File: config.mk
export PLATFORM = ihp-sg13g2
export DESIGN_NAME = spi_tx_arbiter_flat
export DESIGN_NICKNAME = d
export VERILOG_FILES = /design/src/rtl/spi_tx_arbiter_if.sv /design/src/rtl/spi_tx_arbiter.sv /design/src/flat_wrapper.sv
export SDC_FILE = /design/constraint.sdc
export NUM_CORES = 1
export LEC_CHECK = 0
export BUFFER_PORTS_ARGS = -buffer_cell sg13g2_buf_2
export CELL_PAD_IN_SITES_DETAIL_PLACEMENT = 1
export CELL_PAD_IN_SITES_GLOBAL_PLACEMENT = 2
export CORE_ASPECT_RATIO = 0.8
export CORE_MARGIN = 25
export CORE_UTILIZATION = 31
export CTS_BUF_LIST = sg13g2_buf_8
export DETAILED_ROUTE_END_ITERATION = 6
export GPL_TIMING_DRIVEN = 1
export PLACE_DENSITY = 0.93
export SYNTH_ARGS = -nofsm -noshare
export SYNTH_HDL_FRONTEND = slang
export SYNTH_SLANG_ARGS = --single-unit
File: constraint.sdc
create_clock -name clk -period 2.4 [get_ports clk]
set_clock_uncertainty 0.1 [all_clocks]
set_input_delay 0.6 -clock clk [delete_from_list [all_inputs] [get_ports clk]]
set_output_delay 0.6 -clock clk [all_outputs]
set_load 0.005 [all_outputs]
File: src/rtl/spi_tx_arbiter_if.sv
// Bus bundle between the SPI transmit requesters, the arbiter and the spi_slave write port.
// master = requesters/spi_slave side, slave = arbiter side.
interface spi_tx_arbiter_if #(
  parameter int NUM_REQ = 3,
  parameter int DATA_W  = 24
);
  logic [NUM_REQ-1:0]        req_valid;
  logic [NUM_REQ*DATA_W-1:0] req_data;
  logic [NUM_REQ-1:0]        req_last;
  logic [NUM_REQ-1:0]        req_ready;
  logic                      wr_buffer_free;
  logic                      wr_en;
  logic [DATA_W-1:0]         wr_data;
  logic                      grant_valid;
  logic [2:0]                grant_idx;
  logic                      timeout_err;

  modport master (
    output req_valid, req_data, req_last, wr_buffer_free,
    input  req_ready, wr_en, wr_data, grant_valid, grant_idx, timeout_err
  );

  modport slave (
    input  req_valid, req_data, req_last, wr_buffer_free,
    output req_ready, wr_en, wr_data, grant_valid, grant_idx, timeout_err
  );
endinterface

File: src/rtl/spi_tx_arbiter.sv
// Round-robin, burst-locking arbiter sharing the spi_slave write path among NUM_REQ requesters.
// Optional stall timeout on a granted burst: define SPI_TX_ARB_TIMEOUT_EN.
module spi_tx_arbiter #(
  parameter int NUM_REQ        = 3,
  parameter int DATA_W         = 24,
  parameter int TIMEOUT_CYCLES = 1024
) (
  input  logic              clk,
  input  logic              reset_n,
  spi_tx_arbiter_if.slave   bus
);

  typedef enum logic [1:0] {IDLE, BURST, HOLD} state_e;

  state_e              state_q;
  logic [2:0]          grant_idx_q;
  logic [2:0]          last_grant_q;
  logic                grant_valid_q;
  logic                wr_en_q;
  logic [DATA_W-1:0]   wr_data_q;
  logic                burst_done_q;

  logic [2:0]          grant_idx_d;
  logic                any_valid;
  int                  rr_dist;
  int                  rr_best;
  logic [NUM_REQ-1:0]  g_onehot;
  logic                g_valid;
  logic                g_last;
  logic [DATA_W-1:0]   g_data;
  logic                accept;

  if (NUM_REQ < 2 || NUM_REQ > 8 || TIMEOUT_CYCLES < 1) begin : g_param_check
    $error("spi_tx_arbiter: NUM_REQ must be 2..8 and TIMEOUT_CYCLES >= 1");
  end

  // Round-robin pick: smallest distance above last_grant_q among valid requesters.
  always_comb begin
    // NOTE: every always_comb output gets a default first so no latch is inferred.
    grant_idx_d = '0;
    any_valid   = 1'b0;
    rr_best     = NUM_REQ;
    rr_dist     = 0;
    for (int i = 0; i < NUM_REQ; i++) begin
      rr_dist = i - int'(last_grant_q) - 1;
      if (rr_dist < 0) rr_dist = rr_dist + NUM_REQ;
      if (|(bus.req_valid & (NUM_REQ'(1) << i)) && rr_dist < rr_best) begin
        rr_best     = rr_dist;
        grant_idx_d = 3'(i);
        any_valid   = 1'b1;
      end
    end
  end

  assign g_onehot = NUM_REQ'(1) << grant_idx_q;
  assign g_valid  = |(bus.req_valid & g_onehot);
  assign g_last   = |(bus.req_last & g_onehot);
  assign g_data   = DATA_W'(bus.req_data >> (DATA_W * int'(grant_idx_q)));

  // NOTE: reset_n gates the combinational ready so a requester never sees a word
  // accepted on the edge that is actually resetting the arbiter.
  assign accept        = reset_n && (state_q == BURST) && g_valid && bus.wr_buffer_free;
  assign bus.req_ready = accept ? g_onehot : '0;

  assign bus.wr_en       = wr_en_q;
  assign bus.wr_data     = wr_data_q;
  assign bus.grant_valid = grant_valid_q;
  assign bus.grant_idx   = grant_idx_q;

`ifdef SPI_TX_ARB_TIMEOUT_EN
  localparam int CNT_W = $clog2(TIMEOUT_CYCLES + 1);

  logic [CNT_W-1:0] stall_cnt_q;
  logic             timeout_err_q;
  logic             stall;
  logic             stall_expire;

  // Stall only while the granted requester is silent and the slave could take a word.
  assign stall         = (state_q == BURST) && !g_valid && bus.wr_buffer_free;
  assign stall_expire  = stall && (stall_cnt_q == CNT_W'(TIMEOUT_CYCLES - 1));
  assign bus.timeout_err = timeout_err_q;
`else
  assign bus.timeout_err = 1'b0;
`endif

  // NOTE: sequential state uses non-blocking assignments only.
  always_ff @(posedge clk) begin
    if (!reset_n) begin
      state_q       <= IDLE;
      grant_idx_q   <= '0;
      last_grant_q  <= 3'(NUM_REQ - 1);
      grant_valid_q <= 1'b0;
      wr_en_q       <= 1'b0;
      wr_data_q     <= '0;
      burst_done_q  <= 1'b0;
`ifdef SPI_TX_ARB_TIMEOUT_EN
      stall_cnt_q   <= '0;
      timeout_err_q <= 1'b0;
`endif
    end else begin
      wr_en_q <= 1'b0;
`ifdef SPI_TX_ARB_TIMEOUT_EN
      timeout_err_q <= 1'b0;
`endif
      unique case (state_q)
        IDLE: begin
          if (any_valid) begin
            grant_idx_q   <= grant_idx_d;
            grant_valid_q <= 1'b1;
            state_q       <= BURST;
`ifdef SPI_TX_ARB_TIMEOUT_EN
            stall_cnt_q   <= '0;
`endif
          end
        end
        BURST: begin
          if (accept) begin
            wr_en_q      <= 1'b1;
            wr_data_q    <= g_data;
            burst_done_q <= g_last;
            state_q      <= HOLD;
`ifdef SPI_TX_ARB_TIMEOUT_EN
            stall_cnt_q  <= '0;
          end else if (stall_expire) begin
            timeout_err_q <= 1'b1;
            last_grant_q  <= grant_idx_q;
            grant_valid_q <= 1'b0;
            state_q       <= IDLE;
          end else if (stall) begin
            stall_cnt_q <= stall_cnt_q + CNT_W'(1);
`endif
          end
        end
        HOLD: begin
          // Covers the spi_slave latency on wr_buffer_free, so it is not looked at here.
          if (burst_done_q) begin
            last_grant_q  <= grant_idx_q;
            grant_valid_q <= 1'b0;
            state_q       <= IDLE;
          end else begin
            state_q <= BURST;
`ifdef SPI_TX_ARB_TIMEOUT_EN
            stall_cnt_q <= '0;
`endif
          end
        end
        default: state_q <= IDLE;
      endcase
    end
  end

endmodule

File: src/flat_wrapper.sv
// flat-port wrapper written by rule: the top's interface ports become plain ports
module spi_tx_arbiter_flat 
#(
  parameter int NUM_REQ        = 3,
  parameter int DATA_W         = 24,
  parameter int TIMEOUT_CYCLES = 1024
)
  (clk, reset_n, bus_req_valid, bus_req_data, bus_req_last, bus_wr_buffer_free, bus_req_ready, bus_wr_en, bus_wr_data, bus_grant_valid, bus_grant_idx, bus_timeout_err);
  spi_tx_arbiter_if #(.NUM_REQ(NUM_REQ), .DATA_W(DATA_W)) bus_i ();
  input  logic clk;
  input  logic reset_n;
  input wire logic [$bits(bus_i.req_valid)-1:0] bus_req_valid;
  input wire logic [$bits(bus_i.req_data)-1:0] bus_req_data;
  input wire logic [$bits(bus_i.req_last)-1:0] bus_req_last;
  input wire logic [$bits(bus_i.wr_buffer_free)-1:0] bus_wr_buffer_free;
  output wire logic [$bits(bus_i.req_ready)-1:0] bus_req_ready;
  output wire logic [$bits(bus_i.wr_en)-1:0] bus_wr_en;
  output wire logic [$bits(bus_i.wr_data)-1:0] bus_wr_data;
  output wire logic [$bits(bus_i.grant_valid)-1:0] bus_grant_valid;
  output wire logic [$bits(bus_i.grant_idx)-1:0] bus_grant_idx;
  output wire logic [$bits(bus_i.timeout_err)-1:0] bus_timeout_err;
  assign bus_i.req_valid = bus_req_valid;
  assign bus_i.req_data = bus_req_data;
  assign bus_i.req_last = bus_req_last;
  assign bus_i.wr_buffer_free = bus_wr_buffer_free;
  assign bus_req_ready = bus_i.req_ready;
  assign bus_wr_en = bus_i.wr_en;
  assign bus_wr_data = bus_i.wr_data;
  assign bus_grant_valid = bus_i.grant_valid;
  assign bus_grant_idx = bus_i.grant_idx;
  assign bus_timeout_err = bus_i.timeout_err;
  spi_tx_arbiter #(.NUM_REQ(NUM_REQ), .DATA_W(DATA_W), .TIMEOUT_CYCLES(TIMEOUT_CYCLES)) u_core (.clk(clk), .reset_n(reset_n), .bus(bus_i));
endmodule
## Yosys cells after proc, flatten, opt, wreduce, memory -nomap -nowiden

Index checks and enable logic that the tools add are counted.

- Mux-type cells: 19
- Eq/ne operators: 5
- Bitwise gates (word level): 2
- $lt $le $gt $ge: 6
- Add/sub/neg operators: 9
- Multipliers: 1
- Reduce and logical (&&, ||, !) cells: 16
- Shifts and indexed selects: 2

Operators by type and width:

| kind | number |
|---|---|
| $mux W32 | 5 |
| $add A32 B3 Y32 const B | 3 |
| $lt A32 B1 Y1 const B | 3 |
| $sub A32 B2 Y32 const B | 3 |
| $shr A72 B32 Y24 | 1 |
| $lt A32 B32 Y1 | 2 |
| $lt A32 B3 Y1 const B | 1 |
| $reduce_and A2 Y1 | 5 |
| $mux W1 | 8 |
| $sub A1 B3 Y4 const A | 2 |
| $and A3 B3 Y3 | 2 |
| $logic_and A1 B1 Y1 | 6 |
| $mux W3 | 2 |
| $ne A2 B1 Y1 const B | 3 |
| $pmux W2 S3 | 1 |
| $reduce_or A3 Y1 | 2 |
| $mul A2 B3 Y5 const A | 1 |
| $mux W2 | 2 |
| $sub A2 B3 Y4 const A | 1 |
| $reduce_and A3 Y1 | 1 |
| $shl A1 B3 Y3 const A | 1 |
| $eq A2 B1 Y1 const B | 1 |
| $eq A2 B2 Y1 const B | 1 |
| $logic_not A2 Y1 | 1 |
| 2 further kinds | 2 |

- Logic and storage cells: 67
- Flip-flop bits (word level): 35

## Depth between registers and ports, before layout

Gate-level depths: netlist of the first run.

- Word-level depth: 15
- Mapped depth: 7
- Depth with buffers taken out: 4

## Least setup slack after synthesis of the first run

Ideal clock, no wire load.

- Path type: input -> output
- Start point: input reset_n
- End point: output bus_req_ready[0]
- Required time: 1700 ps
- Setup slack: 557 ps
- Arrival time: 1143 ps
- Cell stages on the path: 7
- Path through: buf_8 > inv_1 > nor2_1 > nand3_1 > buf_4 > buf_8 > nor3_1

- Longest elaborated chain between the ends: 4

RTL lines:

| element | line | source |
|---|---|---|
| start: declaration | flat_wrapper.sv:11 | `input logic reset_n;` |
| $logic_and A1 B1 Y1 (3 in series) | spi_tx_arbiter.sv:62 | `assign accept = reset_n && (state_q == BURST) && g_valid && bus.wr_buffer_free;` |
| $mux W3 | spi_tx_arbiter.sv:63 | `assign bus.req_ready = accept ? g_onehot : '0;` |
| end: declaration | flat_wrapper.sv:16 | `output wire logic [$bits(bus_i.req_ready)-1:0] bus_req_ready;` |

No other way between the ends.

## Final worst setup path of the first run

Same ends and word-level chain as after synthesis.

==> reports/results.ini, run 1 <==
[worst_setup_path]
slowest_stage = nand3_1
crit_fanout = 8
critical_path_class = input port to output port
r2r_slack_ns = 0.72
crit_path_end_kind = output port
cp_common_cell = buf_2
critPathArrivalTime_ns = 1.43
worstSetupStartpointType = input port
path_buf_inv = 3
critPathTopFamily = simple AND/OR/NAND/NOR gates
slowest_delay_ns = 0.27
crit_required_ns = 1.70
path_cells = buf_2 -> inv_1 -> nor2_1 -> nand3_1 -> nor3_1 -> buf_2

[detailed_routing]
totalWireLength_um = 11400
drt-pass1-iter-count = 4
drtAntennaViolNets = 0
vias_per_cell = 4.94
vias = 2039
metal4WireLength_um = 11
drtIter0Drc = 79
drc = 0
wl_per_cell_um = 27.7
routed-wl-metal3_um = 5330
metal2_length_um = 6080

[layout]
layout_common_cells = 111 x buf_2, 50 x and2_1, 33 x dfrbpq_1, 33 x tiehi
antennaDiodeCount = 0
final_cell_area_um2 = 5250
final_common_cell = buf_2
seqCellArea_um2 = 1620
nNetsFinal = 489
fillers = 868
syn_to_final_growth_pct = 37.3
multi_input_area_um2 = 1930
drive_gt1_share_pct = 29.3

[timing]
finalMaxSlewViolations = 0
finalSetupViolations = 0
rsz0062_at_grt = no
fin_setup_tns_ns = 0
post-route-period-util_pct = 88.6
tightestPinTransition_ns = 0.311
slew_headroom_pct = 87.6
fanout_violations = 0
fin_crit_ns = 2.13
fin_ws_ns = 0.273
hold_violations = 0
clock.fmax_ghz = 0.470

[yosys]
syn_inst = 251
ys_warn_count = 1
seq_area_frac_synth_pct = 42.3
netlist_area_um2 = 3820
syn_area_per_cell_um2 = 15.2
synth_top_area_share_pct = 42.3
netlist_top_cells_area = dfrbpq_1 42%, mux2_1 13%, and2_1 12%, a21oi_1 6.9%, o21ai_1 6.9%
ys_seq_elements = 33
yosysUniqueCellTypes = 23
yosysTopAreaCell = dfrbpq_1

[pwr]
p_clk_share_pct = 32.0
p_sw_share_pct = 17.6
p_switching_mw = 0.244
power_per_cell_area_nw_per_um2 = 263
pwr-share-seq_pct = 56.3
p_int_mw = 1.14
power_leakage_nw = 386
ir_drop_mv = 3.65
pwr-share-comb_pct = 11.7

[floorplan]
die_w_um = 174
num_rows = 25
tapCellCount = 0
core_um2 = 11700
dieHeight_um = 149
io_pins = 114
initial_core_util_pct = 32.8
die_area_um2 = 26000

[clock_network]
cts_setup_buffers = 0
cts_buffer_depth = 2
cts_tree = built
ctsHtreeMaxLevel = 3
ctsHoldBuffers = 0
clk_pin_slew_worst_paths_ns = 0.03
cts.sinks = 33
clk_latency_ns = 0.17
clockRootBuffer = buf_8
cts_resized = 0
cts_made_buffers = 9

[min_path]
min_path_type = flop to flop

[place]
hpwl_um = 9860
port_buffers = 111
pre_cts_ws_ns = 0.297
placed_area_um2 = 5000
gp_routability_congestion = 0.558

[run_status]
status = completed

[global_routing]
grt_use_total_pct = 5.94
grt_pass1_vias = 2332
grt_antenna_before_repair = 0
grt.overflow.total = 0
grt_max_degree = 9
grt_pass1_wl_um = 16700

[flow_run]
cap_violations = 0

[cell type report]
cell class	count	share of cell area, %
tie cells	35	4.84
clock inverters	7	0.725
multi-input cells	190	36.8
clock buffers	9	4.04
repair buffers	133	22.2
inverters	6	0.656
flip-flops and latches	33	30.8
[synthesized netlist by cell type (all sizes together)]
cell and instances:
nand2 28, and2 50, or2 5, nor2 3, mux2 28, a21o 1, tielo 1, nor3 4
a21oi 29, buf 20, dfrbpq 33, tiehi 1, a22oi 1, or3 1, nor2b 6, inv 6
nand3 3, nand2b 2, o21ai 29
[stage by stage]
stage	utilization, %	std cells	hold slack [ns]	total power [mW]
3_3_place_gp	42.9	397	0.217	0.942
2_1_floorplan	-	284	0.184	0.868
3_5_place_dp	42.9	397	0.216	0.947
5_1_grt	45.1	413	0.260	1.44
4_1_cts	45.1	413	0.228	1.40
6_report	45.1	413	0.222	1.38
[cells by family after synthesis]
kind of cell / share of synthesized area, %
flip-flops: 42.3
AND/OR/NAND/NOR: 22.8
multiplexers: 13.3
AO/OA/AOI/OAI: 14.4
buffers and inverters: 6.88
other: 0.380
[power by group through the flow]
stage | Combinational [mW] | Clock [mW] | Sequential [mW]
2_1_floorplan | 0.0859 | 0 | 0.783
3_3_place_gp | 0.157 | 0 | 0.784
3_5_place_dp | 0.162 | 0 | 0.785
4_1_cts | 0.163 | 0.453 | 0.779
5_1_grt | 0.181 | 0.482 | 0.781
6_report | 0.161 | 0.443 | 0.779
[worst min-delay path: stages (launching register included)]
cell	delay (ns)
dfrbpq_1	0.19
nand2_1	0.04
a21oi_1	0.06
[final timing paths]
check,startpoint,depth (start not counted),end
min,u_core.last_grant_q[0],2,u_core.last_grant_q[0]
max,reset_n,6,bus_req_ready[0]
max reg2reg,u_core.bus.grant_idx[0],6,u_core.bus.wr_data[0]
min reg2reg,u_core.last_grant_q[0],2,u_core.last_grant_q[0]
[registers in the layout, indices dropped and copies added, names as in the netlist]
register	count
u_core.bus.grant_idx	2
u_core.burst_done_q	1
u_core.bus.wr_en	1
u_core.bus.grant_valid	1
u_core.state_q	2
u_core.bus.wr_data	24
u_core.last_grant_q	2
[per-layer routing]
metal	track usage (%)	share of wire (%)	vias to the layer above
Metal1	-	-	1146
Metal2	14.3	53	887
Metal3	9.99	47	6
Metal4	0	0.096	0
Metal5	0	0	-
Note: power is estimated with default switching activity, not from simulation.
==> inputs of run 2 (changes only) <==
--- a/config.mk
+++ b/config.mk
@@ -7,10 +7,10 @@
 export LEC_CHECK = 0
 export BUFFER_PORTS_ARGS = -buffer_cell sg13g2_buf_2
 export CELL_PAD_IN_SITES_DETAIL_PLACEMENT = 1
-export CELL_PAD_IN_SITES_GLOBAL_PLACEMENT = 2
+export CELL_PAD_IN_SITES_GLOBAL_PLACEMENT = 1
 export CORE_ASPECT_RATIO = 0.8
 export CORE_MARGIN = 25
-export CORE_UTILIZATION = 31
+export CORE_UTILIZATION = 39
 export CTS_BUF_LIST = sg13g2_buf_8
 export DETAILED_ROUTE_END_ITERATION = 6
 export GPL_TIMING_DRIVEN = 1
==> reports/results.ini, run 2 (same netlist as run 1, synthesis figures left out) <==
[detailed_routing]
drtIter0Drc = 119
vias = 2128
vias_per_cell = 5.17
metal2_length_um = 6670
metal4WireLength_um = 107
drt-pass1-iter-count = 4
routed-wl-metal3_um = 4910
wl_per_cell_um = 28.4
drtAntennaViolNets = 0
totalWireLength_um = 11700
drc = 0

[worst_setup_path]
critPathArrivalTime_ns = 1.34
slowest_delay_ns = 0.21
path_buf_inv = 3
rr_startpoint = u_core.bus.grant_idx[0]
crit_path_start = reset_n
slowest_stage = nand3_1
crit_required_ns = 1.70
worstSetupStartpointType = input port
path_cells = buf_2 -> inv_1 -> nor2_1 -> nand3_1 -> nor3_1 -> buf_2
crit_path_end_kind = output port
critical_path_class = input port to output port
critPathTopFamily = simple AND/OR/NAND/NOR gates
crit_fanout = 6
cp_common_cell = buf_2

[layout]
nNetsFinal = 488
syn_to_final_growth_pct = 37.1
drive_gt1_share_pct = 29.4
fillers = 710
largest_register_ffs = 24
final_common_cell = buf_2
layout_common_cells = 111 x buf_2, 50 x and2_1, 33 x dfrbpq_1, 33 x tiehi
antennaDiodeCount = 0

[clock_network]
cts_setup_buffers = 0
cts_tree = built
ctsHtreeMaxLevel = 3
clk_latency_ns = 0.17
ctsHoldBuffers = 0
cts.sinks = 33
cts_resized = 0
cts_buffer_depth = 2
clk_pin_slew_worst_paths_ns = 0.03
clockRootBuffer = buf_8
cts_made_buffers = 9

[pwr]
power_leakage_nw = 255
power_per_cell_area_nw_per_um2 = 265
ir_drop_mv = 2.64
power.total_mw = 1.39

[global_routing]
grt_use_total_pct = 7.06
grt_antenna_before_repair = 0
grt_max_degree = 9
grt_pass1_vias = 2341
grt_pass1_wl_um = 17300
grt.overflow.total = 0

[floorplan]
die_area_um2 = 22300
core_um2 = 9560
tapCellCount = 0
io_pins = 114
initial_core_util_pct = 40.0
die_w_um = 161
num_rows = 23
dieHeight_um = 139

[timing]
tightestPinTransition_ns = 0.250
fin_ws_ns = 0.360
hold_violations = 0
fin_setup_tns_ns = 0
clock.fmax_ghz = 0.490
post-route-period-util_pct = 85.0
slew_headroom_pct = 90.0
rsz0062_at_grt = no
finalMaxSlewViolations = 0
finalSetupViolations = 0
fin_crit_ns = 2.04
fanout_violations = 0

[min_path]
min_path_type = flop to flop
min_from = u_core.last_grant_q[0]

[place]
hpwl_um = 10000
gp_routability_congestion = 0.566
pre_cts_ws_ns = 0.199
port_buffers = 111

[run_status]
status = completed

[flow_run]
cap_violations = 0

-- run 2: area by class of cell --
cell class                      instances  area, µm²  share of cell area [%]
Clock buffer                            9        212                    4.05
Timing Repair Buffer                  132       1160                    22.1
Sequential cell                        33       1620                    30.8
Clock inverter                          7       38.1                   0.726
Inverter                                6       34.5                   0.657
Multi-Input combinational cell        190       1930                    36.8
Tie cell                               35        254                    4.84
-- run 2: worst reg2reg max path: cells and delay by family (launching register included) --
family / cells / stage delay (ns)
flip-flops: 1 / 0.22
buffers and inverters: 3 / 0.70
multiplexers: 3 / 0.53
AND/OR/NAND/NOR: 1 / 0.11
-- run 2: power breakdown --
| part | internal (mW) | switching, mW |
|---|---|---|
| Clock | 0.284 | 0.164 |
| Combinational | 0.0856 | 0.0769 |
| Sequential | 0.770 | 0.00878 |
-- run 2: layer usage --
metal   vias up  share of wire, %  global-route usage [%]
Metal5        -                 0                       0
Metal3       24                42                    11.0
Metal2      961                57                    18.1
Metal4        0              0.92                       0
Metal1     1143                 -                       -
-- run 2: final timing paths --
kind | endpoint | slack, ns | depth (start not counted)
setup / recovery | bus_req_ready[0] | 0.36 | 6
hold / removal | u_core.last_grant_q[0] | 0.24 | 2
setup reg to reg | u_core.bus.wr_data[5] | 0.60 | 7
hold reg to reg | u_core.last_grant_q[0] | 0.24 | 2
-- run 2: per-stage QoR --
stage | instances | utilization, % | hold WS (ns) | cell area (µm²)
after floorplan | 284 | - | 0.184 | 4060
after global placement | 396 | 52.3 | 0.217 | 5000
after detailed placement | 396 | 52.3 | 0.236 | 5000
after CTS | 412 | 54.9 | 0.244 | 5250
after global routing | 412 | 54.9 | 0.272 | 5250
final | 412 | 54.9 | 0.240 | 5250
